$ cat config.mk
export PLATFORM = asap7
export DESIGN_NAME = load_align_unit
export DESIGN_NICKNAME = d
export VERILOG_FILES = /design/src/rtl/load_align_unit.sv
export SDC_FILE = /design/constraint.sdc
export NUM_CORES = 1
export LEC_CHECK = 0
export ABC_AREA = 1
export BUFFER_PORTS_ARGS = -buffer_cell BUFx2_ASAP7_75t_R
export CAP_MARGIN = 30
export CORE_UTILIZATION = 38
export CORNER = TC
export CTS_CLUSTER_DIAMETER = 5
export DETAILED_ROUTE_END_ITERATION = 8
export GPL_ROUTABILITY_DRIVEN = 0
export PLACE_DENSITY = 0.66
export SYNTH_ARGS = -nofsm -noshare
export SYNTH_HDL_FRONTEND = slang
export SYNTH_SLANG_ARGS = --single-unit
$ cat constraint.sdc
# times in ps, capacitances in fF
create_clock -name clk -period 531 [get_ports clk]
set_input_delay 106.2 -clock clk [delete_from_list [all_inputs] [get_ports clk]]
set_output_delay 106.2 -clock clk [all_outputs]
set_load 3 [all_outputs]
$ cat src/rtl/load_align_unit.sv
// Load path: byte-addressed load request -> one or two aligned word reads -> extended result.
// Latency: aligned 3 cycles, word-crossing split 5 cycles, error 1 cycle (accept to rsp_valid, zero-wait bus).
// Backpressure: mem request held until mem_req_ready; result held until rsp_ready; one load in flight.
module load_align_unit #(
    parameter int ADDR_W         = 32,
    parameter int DATA_W         = 32,
    parameter int MISALIGN_SPLIT = 1
) (
    input  logic              clk,
    input  logic              rst,
    input  logic              req_valid,
    output logic              req_ready,
    input  logic [ADDR_W-1:0] req_addr,
    input  logic [2:0]        req_sel,
    output logic              mem_req_valid,
    input  logic              mem_req_ready,
    output logic [ADDR_W-1:0] mem_addr,
    input  logic              mem_rsp_valid,
    input  logic [DATA_W-1:0] mem_rdata,
    output logic              rsp_valid,
    input  logic              rsp_ready,
    output logic [DATA_W-1:0] rsp_data,
    output logic              rsp_err
);

    localparam logic [2:0] SEL_LW  = 3'd0;
    localparam logic [2:0] SEL_LH  = 3'd1;
    localparam logic [2:0] SEL_LB  = 3'd2;
    localparam logic [2:0] SEL_LHU = 3'd3;
    localparam logic [2:0] SEL_LBU = 3'd4;
    localparam logic [ADDR_W-3:0] WORD_ONE = {{(ADDR_W-3){1'b0}}, 1'b1};

    typedef enum logic [2:0] {IDLE, REQ0, WAIT0, REQ1, WAIT1, RESP} state_t;

    state_t             state;
    state_t             state_nxt;
    logic [ADDR_W-3:0]  word_addr;
    logic [2:0]         sel_q;
    logic [1:0]         off_q;
    logic               cross_q;
    logic [DATA_W-1:0]  w0;

    logic [2:0]         in_size;
    logic               in_illegal;
    logic               in_cross;
    logic               load_result;
    logic               load_err;
    logic [31:0]        lo_word;
    logic [31:0]        hi_word;
    logic [63:0]        pair;
    logic [31:0]        t;
    logic [31:0]        ext_data;

    // Decode the incoming load code into an access size and check whether it crosses a word.
    always_comb begin
        in_size    = 3'd1;
        in_illegal = 1'b0;
        case (req_sel)
            SEL_LW:           in_size = 3'd4;
            SEL_LH, SEL_LHU:  in_size = 3'd2;
            SEL_LB, SEL_LBU:  in_size = 3'd1;
            default:          in_illegal = 1'b1;
        endcase
        in_cross = (({1'b0, req_addr[1:0]} + in_size) > 3'd4);
    end

    // Shift the captured word pair down to the addressed byte and extend per load code.
    // The second word comes straight off the bus; it is only needed on the cycle the result is stored.
    always_comb begin
        lo_word = mem_rdata;
        hi_word = '0;
        if (state == WAIT1) begin
            lo_word = w0;
            hi_word = mem_rdata;
        end
        pair = {hi_word, lo_word};
        t    = pair[{off_q, 3'b000} +: 32];
        case (sel_q)
            SEL_LW:  ext_data = t;
            SEL_LH:  ext_data = {{16{t[15]}}, t[15:0]};
            SEL_LHU: ext_data = {16'h0000, t[15:0]};
            SEL_LB:  ext_data = {{24{t[7]}}, t[7:0]};
            default: ext_data = {24'h000000, t[7:0]};
        endcase
    end

    // Next-state and handshake outputs for the single-transaction controller.
    always_comb begin
        state_nxt     = state;
        req_ready     = 1'b0;
        mem_req_valid = 1'b0;
        mem_addr      = '0;
        rsp_valid     = 1'b0;
        load_result   = 1'b0;
        load_err      = 1'b0;
        case (state)
            IDLE: begin
                req_ready = 1'b1;
                if (req_valid) begin
                    if (in_illegal || (in_cross && (MISALIGN_SPLIT == 0))) begin
                        state_nxt = RESP;
                        load_err  = 1'b1;
                    end else begin
                        state_nxt = REQ0;
                    end
                end
            end
            REQ0: begin
                mem_req_valid = 1'b1;
                mem_addr      = {word_addr, 2'b00};
                if (mem_req_ready) state_nxt = WAIT0;
            end
            WAIT0: begin
                if (mem_rsp_valid) begin
                    if (cross_q) begin
                        state_nxt = REQ1;
                    end else begin
                        state_nxt   = RESP;
                        load_result = 1'b1;
                    end
                end
            end
            REQ1: begin
                mem_req_valid = 1'b1;
                mem_addr      = {word_addr + WORD_ONE, 2'b00};
                if (mem_req_ready) state_nxt = WAIT1;
            end
            WAIT1: begin
                if (mem_rsp_valid) begin
                    state_nxt   = RESP;
                    load_result = 1'b1;
                end
            end
            RESP: begin
                rsp_valid = 1'b1;
                if (rsp_ready) state_nxt = IDLE;
            end
            default: state_nxt = IDLE;
        endcase
    end

    // State register.
    always_ff @(posedge clk) begin
        if (rst) state <= IDLE;
        else     state <= state_nxt;
    end

    // Request capture, first-word capture and result register.
    always_ff @(posedge clk) begin
        if (rst) begin
            word_addr <= '0;
            sel_q     <= '0;
            off_q     <= '0;
            cross_q   <= 1'b0;
            w0        <= '0;
            rsp_data  <= '0;
            rsp_err   <= 1'b0;
        end else begin
            if (req_valid && req_ready) begin
                word_addr <= req_addr[ADDR_W-1:2];
                sel_q     <= req_sel;
                off_q     <= req_addr[1:0];
                cross_q   <= in_cross;
            end
            if ((state == WAIT0) && mem_rsp_valid) w0 <= mem_rdata;
            if (load_result) begin
                rsp_data <= ext_data;
                rsp_err  <= 1'b0;
            end else if (load_err) begin
                rsp_data <= '0;
                rsp_err  <= 1'b1;
            end
        end
    end

endmodule

==> summary.txt, run 1 <==
Status
  • Status: completed

Synth
  • Fraction of registers with async set/reset: 0
  • Register area share after synthesis: 0.286
  • Syn Area/Cell: about 0.12 sq um
  • Synth Instances: just over 900
  • Warnings from Yosys: 1
  • Top FF cell, synth: DFFHQNx1
  • Cell variety after synth: 34
  • Synthesized area: 106 sq um
  • Register bit count reported by yosys: between 100 and 150

Timing
  • Fin Setup TNS: 0 ps
  • Relative slew margins: 0.229
  • Count of final hold-check violations: 0
  • Period utilization: 0.950
  • Slew Viols, Final: 0
  • Tmin final: 505 ps
  • Final setup vio count: 0
  • Max Freq: ~2000 MHz
  • Slew @ Worst Pin: 247 ps
  • RSZ-0062 raised after global routing: no
  • Setup Skew: about 4.8 ps

Global routing
  • Total gr overflow: 0
  • Maximum number of pins on one net before global-route repair: a little under 70
  • Vias in the first global route: 7520
  • First-pass GRT wire length: ~3.9 mm
  • Total GRT Usage: 0.0862

Pwr
  • Switching portion of total power: 0.475
  • Final Power: 1.30 mW
  • Leak: 101 nW
  • Int Pwr: around 680 uW
  • VDD IR max: 3350 uV
  • Sequential share of power: 0.304
  • Logic pwr share: 0.599
  • Power share of the clock group: 0.098
  • Power density over cell area: 11100 nW/um^2
  • Psw: just over 600 uW

Die
  • Initial Util: 0.387
  • Rows: between 60 and 70
  • # IOs: around 140
  • Total Die Area: between 300 and 400 sq um
  • Die extent in x: between 15 and 20 um
  • Core ar.: about 270 sq um
  • DIE HEIGHT: around 19 um

Final layout
  • Fin cells: roughly 1100
  • Fillers: approximately 1500
  • Most frequent cells in the layout: BUFx2, NAND2x1, AOI21x1
  • Commonest non-fill, non-tap cell in the layout: BUFx2
  • Nets: 1081
  • Share of layout cells above drive strength 1: 0.331
  • Antenna fix cells: 0
  • Area grow syn2layout: 10.1%

Critical path
  • FF-to-FF setup slack: around 130 ps
  • CP Launch Point: word_addr[0]
  • Maximum fanout along the worst path: 5
  • Crit end category: primary output
  • Reg-to-Reg End: rsp_data[20]
  • Reg2reg path depth: 10
  • CP required: 425 ps
  • Crit path kind: flop to primary output
  • End of the critical path: mem_addr[13]
  • CP Launch Type: flop
  • CP Data Arrival Time: approximately 400 ps
  • Start of the worst register-to-register path: state[2]

Hold path
  • Hold crit path type: primary input to flop

Flow run
  • Maxcap violations: 0

Clock tree
  • Resized Gates After CTS: 0
  • CTS sink count: 104
  • CTS Buffer Depth: 2
  • Root buf cell: BUFx4
  • Cts bufs inserted: 9
  • Clock transition at the registers of the reported paths: ~36 ps
  • Hold_buf cts: 0
  • Clock Latency Late Sink: 69 ps
  • Post-CTS Setup Bufs: 0
  • H-Tree Depth: 3
  • CTS tree: built

Route
  • WL M2: just under 1 mm
  • Vias/cell: slightly above 7
  • WL M4: 283 um
  • DR pass1 iterations: 4
  • ANT nets after route: 0
  • Routed wl M3: approximately 1.1 mm
  • Max Used Layer: M5
  • Post-route DRC: 0
  • Via count: 8239
  • Initial drt markers: around 150
  • Wire per inst: ~2.2 um
  • DRT Wirelength: 2.46 mm

Placed design
  • Port buffer count: between 100 and 150
  • Placed cell count: ~1100
  • Dpl hpwl: around 1.8 mm
metrics by stage:
step / utilization / worst slack (ps) / instance area, sq um / hold WS [ps]
2_1_floorplan: - / 143 / 106 / 56.9
3_3_place_gp: 0.419 / 113 / 115 / 64.5
3_5_place_dp: 0.419 / 108 / 115 / 65.0
4_1_cts: 0.426 / 25.7 / 117 / 50.6
5_1_grt: 0.426 / 10.1 / 117 / 46.5
6_report: 0.426 / 26.3 / 117 / 52.0
cell usage after synthesis, types with 9 or more instances:
master,n,share of area
AND2x2,33,0.027
AND3x1,45,0.037
AO21x1,63,0.052
AOI21x1,104,0.11
BUFx2,50,0.034
DFFHQNx1,104,0.29
INVx1,93,0.038
NAND2x1,130,0.11
NOR2x1,39,0.032
OA211x2,42,0.046
OA21x2,66,0.064
OAI21x1,67,0.074
OR3x1,9,0.0074
sequential cells by signal (all words and copies together) (netlist names):
register   flops
cross_q        1
rsp_data      32
rsp_err        1
sel_q          3
w0            32
state          3
off_q          2
word_addr     30
worst min-delay path by stage:
stage | depth (start not counted) | slack, ps | start | endpoint
floorplan | 1 | 57 | rsp_err | rsp_err
global placement | 1 | 65 | rsp_err | rsp_err
detailed placement | 1 | 65 | rsp_err | rsp_err
CTS | 2 | 51 | req_addr[14] | word_addr[12]
global route | 2 | 47 | req_addr[14] | word_addr[12]
finish | 2 | 52 | req_addr[14] | word_addr[12]
cell type report:
class	instances	area, sq um	area share
multi-input combinational	639	65.1	0.558
inverter	103	4.74	0.0406
tap	122	3.56	0.0305
clock buffer	9	0.919	0.00788
clock inverter	6	0.846	0.00725
timing repair buffer	149	11.0	0.0945
tie	2	0.0875	0.000750
sequential	104	30.4	0.260
logic make-up (layout without fill, tap and decap cells):
family / after synthesis / in the layout / share of synthesized area
xor gates and xnor gates: 1 / 1 / 0.00151
and+or+nand+nor: 287 / 287 / 0.248
other: 1 / 2 / 0.000413
DFF: 104 / 104 / 0.286
buffers and inverters: 171 / 267 / 0.0989
AOI/OAI and AO/OA: 351 / 351 / 0.365
power groups by stage:
| stage | combinational (mW) | sequential (mW) | clock, mW |
|---|---|---|---|
| finish | 0.776 | 0.393 | 0.127 |
| global route | 0.815 | 0.398 | 0.136 |
| CTS | 0.776 | 0.394 | 0.129 |
| detailed placement | 0.774 | 0.405 | 0 |
| global placement | 0.771 | 0.405 | 0 |
| floorplan | 0.704 | 0.391 | 0 |
worst max-delay path, cell delays in order, from the launching register on:
cell      delay (ps)
DFFHQNx1          70
NOR2x1            23
AND3x1            37
NAND2x1           20
NOR2x1            27
NAND2x2           23
NOR2x1            19
INVx1             24
OR3x1             38
AND2x2            22
BUFx2             23
per-layer routing:
metal  global-route usage  up-vias
M1                      -     3244
M2                  0.202     4436
M3                  0.161      466
M4                 0.0370       93
M5                 0.0237        0
M6                      0        0
M7                      0        -
No activity file was read; power rests on OpenSTA's default activity.
==> run 2: changes to the inputs <==
--- a/config.mk
+++ b/config.mk
@@ -14,6 +14,7 @@
 export DETAILED_ROUTE_END_ITERATION = 8
 export GPL_ROUTABILITY_DRIVEN = 0
 export PLACE_DENSITY = 0.66
+export SETUP_SLACK_MARGIN = 5.0
 export SYNTH_ARGS = -nofsm -noshare
 export SYNTH_HDL_FRONTEND = slang
 export SYNTH_SLANG_ARGS = --single-unit
==> constraint.sdc (replaced) <==
# times in ps, capacitances in fF
create_clock -name clk -period 520 [get_ports clk]
set_input_delay 104 -clock clk [delete_from_list [all_inputs] [get_ports clk]]
set_output_delay 104 -clock clk [all_outputs]
set_load 3 [all_outputs]
==> summary.txt, run 2 (synthesized netlist as in run 1, its figures left out) <==
Clock tree
  • Hold_buf cts: 0 (unchanged)
  • Root buf cell: BUFx4
  • Cts bufs inserted: 9 (unchanged)
  • CTS Buffer Depth: 2 (unchanged)
  • Clock Latency Late Sink: 69 ps (about the same)
  • H-Tree Depth: 3 (unchanged)
  • Clock transition at the registers of the reported paths: 35 ps (about the same)
  • CTS sink count: 104 (unchanged)
  • CTS tree: built

Timing
  • Period utilization: 0.956
  • Relative slew margins: 0.225 (-0.00443)
  • Hold WS: 50.2 ps (-1.74 ps)
  • Final setup vio count: 0 (unchanged)
  • Post-route worst setup slack: 22.7 ps (-3.59 ps)
  • Tmin final: between 400 and 500 ps
  • Max Freq: about 2000 MHz
  • Count of final hold-check violations: 0 (unchanged)
  • Fin Setup TNS: 0 ps (unchanged)
  • Slew @ Worst Pin: 248 ps (+1.42 ps)
  • RSZ-0062 raised after global routing: no
  • Setup Skew: 6.64 ps (+1.88 ps)
  • Slew Viols, Final: 0 (unchanged)

Die
  • Die extent in x: 18.7 um (unchanged)
  • # IOs: 141 (unchanged)
  • Total Die Area: 349 sq um (unchanged)
  • Initial Util: 0.387 (unchanged)
  • Core ar.: 274 sq um (unchanged)
  • DIE HEIGHT: 18.7 um (unchanged)
  • Rows: 61 (unchanged)

Flow run
  • Maxcap violations: 0 (unchanged)

Final layout
  • Final Core Density: 0.429 (+0.00378)
  • Design area: 118 sq um (+0.89%)
  • Area grow syn2layout: 11.1%
  • Fin cells: 1138 (+0.35%)
  • Nets: 1084 (+0.28%)
  • Reg area: 30.4 sq um (unchanged)
  • Fillers: 1497 (+1.6%)
  • Most frequent cells in the layout: BUFx2, NAND2x1, AOI21x1
  • Antenna fix cells: 0 (unchanged)
  • Share of layout cells above drive strength 1: 0.334 (+0.00263)
  • Commonest non-fill, non-tap cell in the layout: BUFx2
  • Area of the multi-input gates: 65.1 sq um (unchanged)
  • Largest registers: rsp_data x32, w0 x32, word_addr x30

Route
  • Vias/cell: 7.19 (-0.98%)
  • Via count: 8187 (-0.63%)
  • Initial drt markers: 187 (+26%)
  • WL M4: 259 um (-8.5%)
  • WL M2: 1.01 mm (+3.2%)
  • Post-route DRC: 0 (unchanged)
  • Wire per inst: 2.17 um (-0.19%)
  • ANT nets after route: 0 (unchanged)
  • DR pass1 iterations: 4 (unchanged)
  • Routed wl M3: 1.10 mm (-0.72%)
  • DRT Wirelength: 2.47 mm (+0.16%)

Pwr
  • Final Power: 1.36 mW (+5.2%)
  • Leak: 103 nW (+1.8%)
  • Power density over cell area: 11600 nW/um^2 (+4.2%)
  • VDD IR max: 3670 uV (+9.5%)

Global routing
  • Vias in the first global route: 7330 (-2.5%)
  • Maximum number of pins on one net before global-route repair: 69 (unchanged)
  • Total GRT Usage: 0.0854 (-0.000872)
  • Total gr overflow: 0 (unchanged)
  • First-pass GRT wire length: 3.82 mm (-1.2%)

Critical path
  • Crit path kind: flop to primary output
  • Reg2reg path depth: 10 (unchanged)
  • CP required: 416 ps (-9 ps)
  • Reg-to-Reg End: rsp_data[23]
  • End of the critical path: mem_addr[13]
  • FF-to-FF setup slack: 105 ps (-21 ps)
  • CP Data Arrival Time: 393 ps (-5 ps)
  • CP Launch Type: flop
  • Crit end category: primary output
  • CP Launch Point: word_addr[0]
  • Start of the worst register-to-register path: state[2]
  • Maximum fanout along the worst path: 5 (unchanged)

Placed design
  • Setup WS pre-CTS: 97.7 ps (-10.7 ps)
  • Placed standard-cell area: 115 sq um (unchanged)
  • Port buffer count: 138 (unchanged)
  • Dpl hpwl: 1.83 mm (-0.12%)
  • Placed cell count: 1119 (unchanged)

Status
  • Status: completed

Hold path
  • Hold crit path type: primary input to flop
  • Worst hold start: req_addr[14]
## run 2: report_power, final
part / switching (mW) / internal (mW)
logic: 0.482 / 0.311
registers: 0.0583 / 0.344
clock network: 0.0901 / 0.0771
total: 0.631 / 0.732
## run 2: cell type report
cell class                 instances  area share
timing repair buffer             152      0.0959
multi-input combinational        639       0.553
tap                              122      0.0302
tie                                2    0.000744
clock inverter                     4     0.00570
sequential                       104       0.258
inverter                         103      0.0403
clock buffer                      12      0.0159
## run 2: routing by layer
metal,track usage,part of all wire,vias up
M6,0,0,0
M2,0.207,0.41,4453
M7,0,0,-
M3,0.155,0.45,403
M5,0.0236,0.039,0
M1,-,-,3251
M4,0.0351,0.11,80
## run 2: critical path, cell delays in order (launching register included)
cell      delay, ps
DFFHQNx1         68
NOR2x1           23
AND3x1           37
NAND2x1          20
NOR2x1           25
NAND2x2          22
NOR2x1           19
INVx1            24
OR3x1            38
AND2x2           22
BUFx2            23
## run 2: how the worst min path moves through the flow
stage | slack, ps | endpoint | cells after the start
3_5_place_dp | 64 | rsp_err | 1
2_1_floorplan | 57 | rsp_err | 1
5_1_grt | 45 | word_addr[19] | 2
6_report | 50 | word_addr[12] | 2
4_1_cts | 48 | word_addr[12] | 2
3_3_place_gp | 64 | rsp_err | 1
## run 2: what timing repair did
action                     4_1_cts  5_1_grt
setup buffers                    0        3
gates resized for setup          0        0
setup endpoints to repair        0        2
==> run 3: changes to the inputs <==
--- a/config.mk
+++ b/config.mk
@@ -14,7 +14,7 @@
 export DETAILED_ROUTE_END_ITERATION = 8
 export GPL_ROUTABILITY_DRIVEN = 0
 export PLACE_DENSITY = 0.66
-export SETUP_SLACK_MARGIN = 5.0
+export SETUP_SLACK_MARGIN = 30.0
 export SYNTH_ARGS = -nofsm -noshare
 export SYNTH_HDL_FRONTEND = slang
 export SYNTH_SLANG_ARGS = --single-unit
==> summary.txt, run 3 (synthesized netlist as in run 1, its figures left out) <==
Die
  • # IOs: 141 (unchanged)
  • Initial Util: 0.387 (unchanged)
  • Die extent in x: 18.7 um (unchanged)
  • Total Die Area: 349 sq um (unchanged)
  • Rows: 61 (unchanged)
  • Core ar.: 274 sq um (unchanged)
  • DIE HEIGHT: 18.7 um (unchanged)

Timing
  • Relative slew margins: 0.204 (-0.0209)
  • Post-route worst setup slack: 45.7 ps (+23.0 ps)
  • Slew @ Worst Pin: 255 ps (+6.70 ps)
  • Tmin final: 474 ps (-23.0 ps)
  • Setup Skew: 6.44 ps (-0.199 ps)
  • RSZ-0062 raised after global routing: no
  • Hold WS: 50.7 ps (+0.461 ps)
  • Final setup vio count: 0 (unchanged)
  • Fin Setup TNS: 0 ps (unchanged)
  • Max Freq: 2110 MHz (+4.8%)
  • Slew Viols, Final: 0 (unchanged)
  • Period utilization: 0.912 (-0.0442)
  • Count of final hold-check violations: 0 (unchanged)

Final layout
  • Share of layout cells above drive strength 1: 0.339 (+0.00555)
  • Commonest non-fill, non-tap cell in the layout: BUFx2
  • Antenna fix cells: 0 (unchanged)
  • Largest registers: rsp_data x32, w0 x32, word_addr x30
  • Nets: 1088 (+0.37%)
  • Fin cells: 1142 (+0.35%)
  • Reg area: 30.4 sq um (about the same)
  • Design area: 118 sq um (+0.33%)
  • Most frequent cells in the layout: BUFx2, NAND2x1, AOI21x1
  • Area grow syn2layout: 11.4%
  • Fillers: 1495 (-0.13%)
  • Area of the multi-input gates: 65.1 sq um (unchanged)

Route
  • DR pass1 iterations: 4 (unchanged)
  • WL M2: 989 um (-1.6%)
  • Max Used Layer: M5
  • Post-route DRC: 0 (unchanged)
  • Routed wl M3: 1.11 mm (+0.27%)
  • Initial drt markers: 206 (+10%)
  • Wire per inst: 2.15 um (-0.51%)
  • Vias/cell: 7.16 (-0.48%)
  • Via count: 8176 (-0.13%)
  • WL M4: 267 um (+3.1%)
  • DRT Wirelength: 2.46 mm (-0.16%)
  • ANT nets after route: 0 (unchanged)

Global routing
  • Total gr overflow: 0 (unchanged)
  • Vias in the first global route: 7359 (+0.40%)
  • First-pass GRT wire length: 3.83 mm (+0.29%)
  • Total GRT Usage: 0.0856 (+0.000239)
  • Maximum number of pins on one net before global-route repair: 69 (unchanged)

Placed design
  • Placed cell count: 1119 (unchanged)
  • Port buffer count: 138 (unchanged)
  • Dpl hpwl: 1.83 mm (unchanged)
  • Placed standard-cell area: 115 sq um (unchanged)
  • Setup WS pre-CTS: 97.7 ps (unchanged)

Clock tree
  • H-Tree Depth: 3 (unchanged)
  • Clock Latency Late Sink: 69 ps (about the same)
  • CTS tree: built
  • Root buf cell: BUFx4
  • CTS Buffer Depth: 2 (unchanged)
  • Clock transition at the registers of the reported paths: 35 ps (about the same)
  • CTS sink count: 104 (unchanged)
  • Hold_buf cts: 0 (unchanged)
  • Cts bufs inserted: 9 (unchanged)

Hold path
  • Worst hold start: req_addr[14]
  • Hold crit path type: primary input to flop

Critical path
  • CP Launch Type: flop
  • CP max-delay cell: DFFHQNx1
  • CP Data Arrival Time: 370 ps (-23 ps)
  • Ordered list of cells on the worst path: NOR2x1 -> AND3x1 -> NAND2x1 -> NOR2x1 -> NAND2x2 -> INVx2 -> NAND2x2 -> OA21x2 -> NOR3x1 -> BUFx2
  • Critical path's largest stage delay: 62 ps (-7 ps)
  • Crit path kind: flop to primary output
  • CP Launch Point: word_addr[0]
  • CP required: 416 ps (about the same)
  • Crit path max-delay family: simple AND/OR/NAND/NOR gates
  • Worst path bufs/invs: 2 (unchanged)
  • Crit end category: primary output
  • Start of the worst register-to-register path: state[2]
  • Maximum fanout along the worst path: 7 (+2)

Pwr
  • VDD IR max: 3660 uV (-0.21%)
  • Leak: 103 nW (+0.83%)
  • Power density over cell area: 11600 nW/um^2 (-0.26%)

Flow run
  • Maxcap violations: 0 (unchanged)

Status
  • Status: completed
[run 3: layer usage]
metal,global-route usage,vias to the layer above
M6,0,0
M3,0.155,431
M5,0.0236,0
M4,0.0351,79
M1,-,3259
M2,0.207,4407
M7,0,-
[run 3: per-stage QoR]
stage	utilization	total power [mW]
3_3_place_gp	0.419	1.20
4_1_cts	0.430	1.37
5_1_grt	0.431	1.42
3_5_place_dp	0.419	1.20
6_report	0.431	1.36
2_1_floorplan	-	1.12
[run 3: final timing paths]
check	endpoint	slack [ps]	cells past startpoint
min reg2reg	rsp_err	64	1
max	mem_addr[31]	46	10
max reg2reg	rsp_data[23]	104	10
min	word_addr[12]	51	2
[run 3: timing repair]
item | in CTS | in global routing
hold endpoints to repair | 0 | 0
setup buffers | 4 | 3
pin swaps | 0 | 2
gates resized for setup | 1 | 2
endpoints found under the setup margin | 9 | 8
gates cloned | 0 | 0
[run 3: final cells by class]
type	instances	area share
Sequential cell	104	0.257
Tie cell	2	0.000741
Timing Repair Buffer	156	0.0986
Multi-Input combinational cell	639	0.551
Clock inverter	4	0.00568
Clock buffer	12	0.0158
Inverter	103	0.0404
Tap cell	122	0.0301
[run 3: report_power, final]
group / internal [mW] / switching, mW / total, mW
sequential: 0.344 / 0.0561 / 0.400
clock: 0.0771 / 0.0893 / 0.166
combinational: 0.313 / 0.484 / 0.797
